--- config.mk ---
export PLATFORM = asap7
export DESIGN_NAME = buzzer_tone_driver
export DESIGN_NICKNAME = d
export VERILOG_FILES = /design/src/rtl/buzzer_tone_driver.sv
export SDC_FILE = /design/constraint.sdc
export NUM_CORES = 1
export LEC_CHECK = 0
export BUFFER_PORTS_ARGS = -buffer_cell BUFx2_ASAP7_75t_R
export CORE_MARGIN = 1
export CORE_UTILIZATION = 60
export CORNER = WC
export CTS_CLUSTER_DIAMETER = 40
export DETAILED_ROUTE_END_ITERATION = 7
export PLACE_DENSITY = 0.81
export SETUP_SLACK_MARGIN = 15.0
export SLEW_MARGIN = 20
export SYNTH_ARGS = -nofsm -noshare
export SYNTH_HDL_FRONTEND = slang
export SYNTH_SLANG_ARGS = --single-unit
export TNS_END_PERCENT = 20
--- constraint.sdc ---
# times in ps, capacitances in fF
create_clock -name i_clk -period 2980 [get_ports i_clk]
set_input_delay 149 -clock i_clk [delete_from_list [all_inputs] [get_ports i_clk]]
set_output_delay 149 -clock i_clk [all_outputs]
set_load 5 [all_outputs]
--- src/rtl/buzzer_tone_driver.sv ---
// rtl/buzzer_tone_driver.sv - square-wave buzzer driver with volume duty and glitch-free tone changes
// Optional articulation gap between different notes: define ARTIC_GAP_EN.
module buzzer_tone_driver #(
  parameter int DIV_W   = 16,
  parameter int VOL_W   = 3,
  parameter int GAP_CYC = 120000
) (
  input  logic             i_clk,
  input  logic             i_rst,
  input  logic             i_enable,
  input  logic [DIV_W-1:0] i_tone_in,
  input  logic [VOL_W-1:0] i_volume,
  output logic             o_beep_out,
  output logic             o_tone_active,
  output logic             o_note_strobe,
  output logic [DIV_W-1:0] o_cur_tone
);

  if (GAP_CYC < 1) begin : g_bad_gap
    $error("GAP_CYC must be at least 1");
  end

  typedef enum logic [1:0] {
    S_IDLE,
`ifdef ARTIC_GAP_EN
    S_GAP,
`endif
    S_PLAY
  } state_t;

  localparam logic [DIV_W:0] CNT_ONE = (DIV_W+1)'(1);

  state_t           r_state, w_next_state;
  logic [DIV_W:0]   r_cnt, w_next_cnt;
  logic [DIV_W-1:0] r_cur_tone, w_next_tone;
  logic [DIV_W-1:0] r_hi_len, w_next_hi;
  logic             w_strobe;
  logic             w_wrap;
  logic             w_tone_nz;
  logic [DIV_W:0]   w_last;

`ifdef ARTIC_GAP_EN
  localparam int            GW       = $clog2(GAP_CYC + 1);
  localparam logic [GW-1:0] GAP_LAST = GW'(GAP_CYC - 1);
  logic [GW-1:0] r_gap_cnt, w_next_gap;
`endif

  // High time scaled by volume; never zero so even the quietest note is audible.
  function automatic logic [DIV_W-1:0] calc_hi(input logic [DIV_W-1:0] tone,
                                               input logic [VOL_W-1:0] vol);
    logic [DIV_W+VOL_W-1:0] prod;
    logic [DIV_W-1:0]       hi;
    prod = {{VOL_W{1'b0}}, tone} * (DIV_W+VOL_W)'({1'b0, vol} + 1'b1);
    hi   = DIV_W'(prod >> VOL_W);
    return (hi == '0) ? DIV_W'(1) : hi;
  endfunction

  assign w_tone_nz = (i_tone_in != '0);
  assign w_last    = {r_cur_tone, 1'b0} - CNT_ONE;
  assign w_wrap    = (r_cnt == w_last);

  always_comb begin
    w_next_state = r_state;
    w_next_cnt   = r_cnt;
    w_next_tone  = r_cur_tone;
    w_next_hi    = r_hi_len;
    w_strobe     = 1'b0;
`ifdef ARTIC_GAP_EN
    w_next_gap   = r_gap_cnt;
`endif
    case (r_state)
      S_IDLE: begin
        if (i_enable && w_tone_nz) begin
          w_next_state = S_PLAY;
          w_next_cnt   = '0;
          w_next_tone  = i_tone_in;
          w_next_hi    = calc_hi(i_tone_in, i_volume);
          w_strobe     = 1'b1;
        end
      end
      S_PLAY: begin
        if (!w_wrap) begin
          w_next_cnt = r_cnt + CNT_ONE;
        end else if (!i_enable || !w_tone_nz) begin
          w_next_state = S_IDLE;
          w_next_cnt   = '0;
          w_next_tone  = '0;
        end else if (i_tone_in == r_cur_tone) begin
          w_next_cnt = '0;
          w_next_hi  = calc_hi(r_cur_tone, i_volume);
        end else begin
`ifdef ARTIC_GAP_EN
          w_next_state = S_GAP;
          w_next_cnt   = '0;
          w_next_tone  = '0;
          w_next_gap   = '0;
`else
          w_next_cnt  = '0;
          w_next_tone = i_tone_in;
          w_next_hi   = calc_hi(i_tone_in, i_volume);
          w_strobe    = 1'b1;
`endif
        end
      end
`ifdef ARTIC_GAP_EN
      S_GAP: begin
        if (r_gap_cnt != GAP_LAST) begin
          w_next_gap = r_gap_cnt + GW'(1);
        end else if (i_enable && w_tone_nz) begin
          w_next_state = S_PLAY;
          w_next_cnt   = '0;
          w_next_tone  = i_tone_in;
          w_next_hi    = calc_hi(i_tone_in, i_volume);
          w_strobe     = 1'b1;
        end else begin
          w_next_state = S_IDLE;
        end
      end
`endif
      default: begin
        w_next_state = S_IDLE;
        w_next_cnt   = '0;
        w_next_tone  = '0;
      end
    endcase
    // Disable is a hard mute and overrides any period bookkeeping.
    if (!i_enable) begin
      w_next_state = S_IDLE;
      w_next_cnt   = '0;
      w_next_tone  = '0;
      w_strobe     = 1'b0;
`ifdef ARTIC_GAP_EN
      w_next_gap   = '0;
`endif
    end
  end

  always_ff @(posedge i_clk) begin
    if (i_rst) begin
      r_state       <= S_IDLE;
      r_cnt         <= '0;
      r_cur_tone    <= '0;
      r_hi_len      <= '0;
      o_beep_out    <= 1'b0;
      o_tone_active <= 1'b0;
      o_note_strobe <= 1'b0;
`ifdef ARTIC_GAP_EN
      r_gap_cnt     <= '0;
`endif
    end else begin
      r_state       <= w_next_state;
      r_cnt         <= w_next_cnt;
      r_cur_tone    <= w_next_tone;
      r_hi_len      <= w_next_hi;
      o_beep_out    <= (w_next_state == S_PLAY) && (w_next_cnt < {1'b0, w_next_hi});
      o_tone_active <= (w_next_state == S_PLAY);
      o_note_strobe <= w_strobe;
`ifdef ARTIC_GAP_EN
      r_gap_cnt     <= w_next_gap;
`endif
    end
  end

  assign o_cur_tone = r_cur_tone;

endmodule

==> results of run 1 <==
==> metrics by stage <==
stage / power [mW] / utilization, %
6_report: 0.0604 / 62.0
5_1_grt: 0.0624 / 62.0
4_1_cts: 0.0602 / 62.0
3_5_place_dp: 0.0508 / 61.2
3_3_place_gp: 0.0503 / 61.2
2_1_floorplan: 0.0484 / -
==> final timing paths <==
| path | start | slack, ps | cells after the start | to |
|---|---|---|---|---|
| setup / recovery | i_volume[2] | 1762 | 18 | o_beep_out$_SDFF_PP0_ |
| hold / removal | r_hi_len[9]$_SDFF_PP0_ | 98 | 2 | r_hi_len[9]$_SDFF_PP0_ |
| setup reg to reg | o_cur_tone[0]$_SDFFE_PP0P_ | 2032 | 12 | o_beep_out$_SDFF_PP0_ |
| hold reg to reg | r_hi_len[9]$_SDFF_PP0_ | 98 | 2 | r_hi_len[9]$_SDFF_PP0_ |
==> cells by family after synthesis <==
kind of cell,synth area share [%]
AND/OR/NAND/NOR,28.2
AO/OA/AOI/OAI,27.9
buffers and inverters,10.1
XOR/XNOR,11.1
flip-flops,15.7
adder cells (fa/ha/maj),7.02
==> tightest hold or removal path, stage by stage, from the launching register on <==
cell,delay (ps)
DFFHQNx1,82
NAND2x1,18
AND3x1,25
==> cell usage after synthesis (22+ instances only) <==
cell and number:
AO21x1 55, DFFHQNx1 52, AND3x1 47, AND4x1 23, OR2x2 22, BUFx2 73
MAJx2 30, AND2x2 53, OR3x1 28, INVx1 79, AO32x1 23, OA211x2 26
NAND2x1 36, XOR2x2 24, XNOR2x2 43, NOR2x1 35, OA21x2 46, OR4x1 24
==> final cells by class <==
cell class,instances,share of cell area (%)
Multi-Input combinational cell,632,73.8
Sequential cell,52,15.6
Inverter,79,3.55
Timing Repair Buffer,41,3.07
Tap cell,92,2.76
Clock buffer,6,0.735
Clock inverter,2,0.435
==> layer usage <==
metal | up-vias | wire (um) | global-route usage (%)
M7 | - | 0 | 0
M6 | 0 | 0 | 0
M5 | 0 | 26 | 1.75
M4 | 32 | 219 | 2.59
M3 | 557 | 1060 | 24.5
M2 | 4163 | 761 | 27.2
M1 | 2900 | - | -
==> flip-flops by register name (all words and copies together) (netlist names) <==
register / count
o_tone_active: 1
r_cnt: 17
r_hi_len: 16
o_note_strobe: 1
o_beep_out: 1
o_cur_tone: 16
==> power breakdown <==
part	total, mW	internal, mW	switching (mW)
registers	0.0180	0.0172	0.000591
logic	0.0324	0.0152	0.0163
clock network	0.00997	0.00389	0.00607
total	0.0604	0.0363	0.0229
==> reports/summary.txt, run 1 <==
Outcome - completed
Die ar. - 216 um^2
Wire per inst - 2.28 um
Final #Nets - 847
Pre-CTS setup slack - 1677 ps
Area of the multi-input gates - 71.8 um^2
Pin count of the biggest net entering global routing - 42
Synth area leader - DFFHQNx1
Antenna-violating nets left - 0
Top_reg_cell synth - DFFHQNx1
Die Wd - 14.7 um
Sequential element share of the synthesized area - 15.7%
CTS tree - done
Core area - 157 um^2
DP Area - 96.1 um^2
Final min period - 1218 ps
Post-cts resize count - 0
Final std cells w/o fill - 904
Pwr/cell area - 621 mW/mm^2
Area Overhead vs Synth - 0.513%
Critical path's largest stage delay - 185 ps
First drt pass iteration count - 4
Fmax - 821 MHz
GP Congestion - 0.586
Setup TNS - 0 ps
CP required - 3050 ps
Post-synth top area share - 15.7%
Setup-failing EPs final - 0
IO Pins - 41
H-Tree Depth - 2
Cells after Synth - 844
Routed vias - 7652
Syn_nets - 880
Final setup margin - 1762 ps
Clock Tree Buf Depth - 2
Vias per cell - 8.46
Worst Hold Class - reg2reg
Port-buffer cells - 40
Clock Latency Late Sink - 92 ps
Estimated wirelength of the detail-placed design - 1550 um
Final Skew - 8.95 ps
Row cnt - 46
Top post-synthesis cells by area - DFFHQNx1 (16%), XNOR2x2 (7.1%), BUFx2 (5.5%), AO21x1 (5.0%), OA21x2 (4.9%)
Commonest non-fill, non-tap cell in the layout - INVx1
Placed Cells - 896
Worst endpoint data arrival time - 1287 ps
Yosys synthesis warning count - 1
Crit path max fanout - 41
Vias in the first global route - 6785
Final wirelength - 2060 um
Gr ovfl total - 0
Clk slew on worst S/H paths - 47 ps
Pins Over Slew Limit - 0
Avg Cell Area, Syn - 0.115 um^2
Initial Util - 61.6%
RSZ-0062 raised after global routing - no
FFs w/ async S/R, synth - 0%
WHS - 98.2 ps
Critical-path cell list - BUFx2, INVx1, AND2x2, AO32x1, AO21x1, FAx1, AND2x2, OR2x2, MAJx2, AO21x1, OA211x2, XOR2x2, AND5x1, AND5x1, OA21x2, OR5x1, AND4x1, OA21x2
Post-synth cell types - 41
Commonest non-fill, non-tap cells in the layout - INVx1 (79), AO21x1 (55), AND2x2 (53), DFFHQNx1 (52), AND3x1 (47)
Cell Area, Synth - 96.7 um^2
CP Buf/Inv Count - 2
Worst slew pin tran - 231 ps
CP top delay family - simple AND/OR/NAND/NOR gates
Register area - 15.2 um^2
Startpoint types - input port
Setup bufs post-CTS - 0
Number of DRC markers in iteration 0 - 209
Maximum capacitance violations - 0
Slowest-stage cell, CP - FAx1
Max VDD drop - 0.241 mV
Remaining DRCs - 0
Ant. Diodes - 0
Crit Path Class - in2reg
Fill cells - 846
Fin. Hold Viols - 0
Total track usage - 11.7%
Number of hold buffers added after cts - 0
CTS sink cnt - 52
Root Buffer - BUFx4
Leak - 1140 nW
Post-route cell area - 97.2 um^2
First-pass GRT wire length - 3260 um
Slew headroom - 27.7%
Layout cell share with drive strength beyond 1 - 38.4%
Chip height - 14.7 um
Fin crit share - 40.9%
Flops & latches, synth - 52
Crit path capture type - register
CTS Buf Count - 5
(Power assumes the default switching activity.)
==> run 2, diff against run 1 <==
--- a/config.mk
+++ b/config.mk
@@ -5,13 +5,14 @@
 export SDC_FILE = /design/constraint.sdc
 export NUM_CORES = 1
 export LEC_CHECK = 0
+export ABC_AREA = 1
 export BUFFER_PORTS_ARGS = -buffer_cell BUFx2_ASAP7_75t_R
 export CORE_MARGIN = 1
 export CORE_UTILIZATION = 60
 export CORNER = WC
 export CTS_CLUSTER_DIAMETER = 40
 export DETAILED_ROUTE_END_ITERATION = 7
-export PLACE_DENSITY = 0.81
+export PLACE_DENSITY = 0.8
 export SETUP_SLACK_MARGIN = 15.0
 export SLEW_MARGIN = 20
 export SYNTH_ARGS = -nofsm -noshare
==> constraint.sdc (replaced) <==
# times in ps, capacitances in fF
create_clock -name i_clk -period 1192 [get_ports i_clk]
set_input_delay 59.6 -clock i_clk [delete_from_list [all_inputs] [get_ports i_clk]]
set_output_delay 59.6 -clock i_clk [all_outputs]
set_load 5 [all_outputs]
==> reports/summary.txt, run 2 <==
Wire per inst - 1.86 um
Antenna-violating nets left - 0
Port-buffer cells - 40
Flops & latches, synth - 52
Clk slew on worst S/H paths - 47 ps
CTS tree - done
Commonest non-fill, non-tap cells in the layout - INVx1 (121), NOR2x1 (102), NAND2x1 (98), OAI21x1 (62), AOI21x1 (60)
Hold path startpoint - i_rst
Slew headroom - 25.1%
Post-cts resize count - 0
Post-synth top area share - 15.0%
GP Congestion - 0.588
Layout cell share with drive strength beyond 1 - 26.4%
Clock Latency Late Sink - 88 ps
Vias per cell - 6.96
Cell Area, Synth - 101 um^2
Critical path's largest stage delay - 150 ps
Die ar. - 225 um^2
Post-synth cell types - 40
Pins Over Slew Limit - 0
Biggest register - r_cnt
Crit Path Class - reg2reg
Crit path capture type - register
Core area - 164 um^2
CP top delay family - simple AND/OR/NAND/NOR gates
Final min period - 981 ps
CP Buf/Inv Count - 1
Maximum capacitance violations - 0
Compound-gate portion of the synthesized area - 23.3%
IO Pins - 41
Worst slew pin tran - 240 ps
Final Skew - 6.45 ps
Startpoint types - register
H-Tree Depth - 2
Clock Tree Buf Depth - 2
Area Overhead vs Synth - 2.16%
Fin. Hold Viols - 0
Sequential element share of the synthesized area - 15.0%
Root Buffer - BUFx4
Worst Hold Class - in2reg
Die Wd - 15.0 um
CP required - 1261 ps
Critical-path cell list - NAND2x2, NOR3x2, NAND3x2, NOR3x2, NAND3x2, NOR2x2, XOR2x2, AOI21x1, AOI21x1, BUFx2, OAI21x1, NAND2x1, XOR2x2, NAND2x1, NOR2x2, NAND3x1, OAI21x1, NOR2x2
Ant. Diodes - 0
Setup bufs post-CTS - 0
Post-synthesis xor/xnor area fraction - 11.1%
Number of DRC markers in iteration 0 - 123
Setup-failing EPs final - 0
Chip height - 15.0 um
Yosys synthesis warning count - 1
Crit path max fanout - 14
Estimated wirelength of the detail-placed design - 1550 um
Crit path top cell by count - NOR2x2
Remaining DRCs - 0
Pwr/cell area - 1750 mW/mm^2
Max VDD drop - 0.599 mV
Fin crit share - 82.3%
CTS Buf Count - 5
Adder-Cell Fraction of Synth Area - 3.21%
First-pass GRT wire length - 2960 um
Pin count of the biggest net entering global routing - 28
Total track usage - 10.0%
Final wirelength - 1820 um
Worst endpoint data arrival time - 1050 ps
Row cnt - 47
Avg Cell Area, Syn - 0.114 um^2
Simple-Gate Fraction of Synth Area - 36.1%
Syn_nets - 928
CP startpoint - o_cur_tone[0]$_SDFFE_PP0P_
Cells after Synth - 892
Count leader, synth - INVx1
Number of hold buffers added after cts - 0
Slowest-stage cell, CP - DFFHQNx1
Synth cell count leaders - INVx1 (121), NOR2x1 (102), NAND2x1 (98)
Vias in the first global route - 6241
Largest family of logic cells by synthesized area - simple AND/OR/NAND/NOR gates
Initial Util - 61.6%
RSZ-0062 raised after global routing - no
Fmax - 1020 MHz
Outcome - completed
First drt pass iteration count - 3
Top_reg_cell synth - DFFHQNx1
CTS sink cnt - 52
Gr ovfl total - 0
DP Area - 102 um^2
Max FFs per register - 17
Post-route cell area - 103 um^2
FFs w/ async S/R, synth - 0%
Top post-synthesis cells by area - DFFHQNx1 (15%), NOR2x1 (8.8%), NAND2x1 (8.5%), XOR2x2 (8.1%), OAI21x1 (7.1%)
Final #Nets - 922
Leak - 1130 nW
Commonest non-fill, non-tap cell in the layout - INVx1
FF-to-FF Start - o_cur_tone[0]$_SDFFE_PP0P_
Routed vias - 6823
Setup TNS - 0 ps
Synth area leader - DFFHQNx1
[run 2: routing by layer]
metal,GRT usage [%],wire length (um)
M7,0,0
M6,0,0
M5,1.69,32
M4,1.89,125
M3,20.6,912
M2,24.1,753
[run 2: area by class of cell]
type                    count  area (um^2)
clock buffers               7         1.15
clock inverters             1       0.0729
fillers                   892         61.0
inverters                 131         5.89
multi-input cells         648         74.8
flip-flops and latches     52         15.2
well taps                  94         2.74
repair buffers             48         3.72
[run 2: path summary, 6_finish.rpt]
| path | endpoint | slack, ps | depth (start not counted) |
|---|---|---|---|
| max | o_beep_out$_SDFF_PP0_ | 211 | 18 |
| min reg2reg | r_hi_len[0]$_SDFF_PP0_ | 101 | 2 |
| min | r_cnt[0]$_SDFF_PP0_ | 11 | 2 |
| max reg2reg | o_beep_out$_SDFF_PP0_ | 211 | 18 |
[run 2: stage by stage]
| stage | utilization [%] | setup slack (ps) | instances | hold WS, ps | power, mW |
|---|---|---|---|---|---|
| detailed placement | 62.0 | 143 | 971 | 99.7 | 0.153 |
| finish | 62.9 | 211 | 981 | 10.9 | 0.181 |
| floorplan | - | 156 | 892 | 96.3 | 0.145 |
| CTS | 62.8 | 212 | 979 | 9.62 | 0.181 |
| global route | 62.9 | 171 | 981 | 7.08 | 0.188 |
| global placement | 61.9 | 159 | 969 | 100 | 0.152 |
[run 2: logic make-up (layout without fill, tap and decap cells)]
group	after synthesis	in the layout
AOI/OAI and AO/OA	208	208
DFF	52	52
xor gates and xnor gates	70	70
adders and majority gates	17	17
buffers and inverters	192	187
and+or+nand+nor	353	353
[run 2: power breakdown]
group | switching, mW | total, mW | leakage (nW) | internal [mW]
clock network | 0.0140 | 0.0297 | 23.5 | 0.0156
registers | 0.00217 | 0.0467 | 137 | 0.0444
logic | 0.0605 | 0.105 | 974 | 0.0432
total | 0.0767 | 0.181 | 1130 | 0.103
==> run 3, diff against run 2 <==
--- a/config.mk
+++ b/config.mk
@@ -8,7 +8,7 @@
 export ABC_AREA = 1
 export BUFFER_PORTS_ARGS = -buffer_cell BUFx2_ASAP7_75t_R
 export CORE_MARGIN = 1
-export CORE_UTILIZATION = 60
+export CORE_UTILIZATION = 57
 export CORNER = WC
 export CTS_CLUSTER_DIAMETER = 40
 export DETAILED_ROUTE_END_ITERATION = 7
==> constraint.sdc (replaced) <==
# times in ps, capacitances in fF
create_clock -name i_clk -period 820 [get_ports i_clk]
set_input_delay 41 -clock i_clk [delete_from_list [all_inputs] [get_ports i_clk]]
set_output_delay 41 -clock i_clk [all_outputs]
set_load 5 [all_outputs]
==> reports/summary.txt, run 3 (synthesis results as in run 2) <==
Setup TNS - 0 ps
Clock Tree Buf Depth - 2
Estimated wirelength of the detail-placed design - 1690 um
Pin count of the biggest net entering global routing - 20
Worst Hold Class - in2reg
Area Overhead vs Synth - 14.3%
Fin. Hold Viols - 0
Clock Latency Late Sink - 90 ps
Commonest non-fill, non-tap cells in the layout - BUFx2 (168), INVx1 (117), NOR2x1 (100), NAND2x1 (96), OAI21x1 (62)
Final min period - 804 ps
First drt pass iteration count - 4
Vias in the first global route - 7064
Final Skew - 8.04 ps
Max FFs per register - 17
Fmax - 1240 MHz
GP Congestion - 0.581
Max VDD drop - 1.02 mV
Post-route cell area - 116 um^2
Initial Util - 57.6%
RSZ-0062 raised after global routing - yes
Port-buffer cells - 40
Number of DRC markers in iteration 0 - 116
Commonest non-fill, non-tap cell in the layout - BUFx2
Setup-failing EPs final - 0
Startpoint types - input port
Crit Path Class - in2reg
Worst Hold Depth - 3
Worst endpoint data arrival time - 872 ps
Maximum capacitance violations - 0
Layout cell share with drive strength beyond 1 - 38.1%
Antenna-violating nets left - 0
Core area - 176 um^2
Crit path capture type - register
Die Wd - 15.3 um
First-pass GRT wire length - 3210 um
Worst slew pin tran - 204 ps
Clk slew on worst S/H paths - 47 ps
Routed vias - 7455
Die ar. - 235 um^2
CTS tree - done
CTS Buf Count - 5
Slew headroom - 36.3%
Pins Over Slew Limit - 0
Total track usage - 10.7%
Fin crit share - 98.0%
Outcome - completed
Final wirelength - 1960 um
Biggest register - r_cnt
Vias per cell - 6.59
Crit path max fanout - 5
Pwr/cell area - 2450 mW/mm^2
Leak - 1350 nW
Row cnt - 49
Final #Nets - 1069
IO Pins - 41
Ant. Diodes - 0
CP required - 888 ps
Gr ovfl total - 0
R2R depth - 21
DP Area - 113 um^2
H-Tree Depth - 2
Wire per inst - 1.73 um
Chip height - 15.3 um
Root Buffer - BUFx4
Remaining DRCs - 0
CTS sink cnt - 52
run 3: cell types whose count changed in the layout (fill, tap and decap cells not counted), sizes merged:
cell / previous run / this run
BUF: 55 / 201
CKINVDC: 0 / 1
INV: 132 / 131
XOR2: 54 / 55
run 3: layer usage:
metal | up-vias | wire (um) | global-route usage (%)
M5 | 0 | 41 | 2.06
M6 | 0 | 0 | 0
M1 | 3085 | - | -
M2 | 4012 | 719 | 23.5
M7 | - | 0 | 0
M4 | 29 | 156 | 1.88
M3 | 329 | 1040 | 23.7
run 3: final cells by class:
class / instances / area (um^2)
Multi-Input combinational cell: 649 / 75.4
Clock inverter: 1 / 0.321
Timing Repair Buffer: 194 / 15.2
Fill cell: 896 / 60.0
Clock buffer: 7 / 0.787
Tap cell: 98 / 2.86
Inverter: 131 / 5.96
Sequential cell: 52 / 15.2
run 3: worst max-delay path: stages:
cell,delay (ps)
BUFx12f,18
NAND2x2,22
XOR2x2,64
AO22x2,38
AND3x1,44
NOR2x1,24
FAx1,97
INVx1,32
NAND2x1,21
AND2x2,34
BUFx2,30
NAND2x1,21
NOR2x1,22
INVx1,18
OAI21x1,30
AOI21x1,28
XNOR2x2,63
NAND3x1,30
OAI21x1,28
NOR2x1,25
NOR2x1,25
NAND2x1,23
NOR2x1,25
NAND2x2,26
AOI21x1,22
NOR2x2,17
run 3: through the flow:
step,worst slack (ps),power [mW],instances,utilization (%),hold slack (ps)
6_report,16.2,0.283,1132,65.9,18.8
3_5_place_dp,-115,0.248,1110,64.1,98.2
5_1_grt,-17.2,0.295,1132,65.9,14.9
2_1_floorplan,-136,0.212,892,-,84.5
4_1_cts,16.3,0.284,1131,65.7,17.4
3_3_place_gp,-101,0.245,1107,63.9,99.2
run 3: timing repair:
| action | 4_1_cts | 5_1_grt |
|---|---|---|
| endpoints found under the setup margin | 1 | 1 |
| endpoints found under the hold margin | 6 | 0 |
| hold buffers | 1 | 0 |
| pin swaps | 24 | 12 |
| resized for setup | 17 | 6 |
| cloned | 1 | 0 |
| setup buffers | 11 | 1 |
run 3: power by group:
part | internal (mW) | switching (mW) | total, mW
combinational | 0.0844 | 0.0961 | 0.182
clock | 0.0144 | 0.0202 | 0.0346
sequential | 0.0646 | 0.00244 | 0.0672
total | 0.163 | 0.119 | 0.283
run 3: final timing paths:
kind | from | endpoint | slack, ps
setup reg to reg | o_cur_tone[2]$_SDFFE_PP0P_ | o_beep_out$_SDFF_PP0_ | 16
hold reg to reg | r_hi_len[0]$_SDFF_PP0_ | r_hi_len[0]$_SDFF_PP0_ | 101
setup / recovery | i_volume[0] | o_beep_out$_SDFF_PP0_ | 16
hold / removal | i_rst | r_hi_len[15]$_SDFF_PP0_ | 19
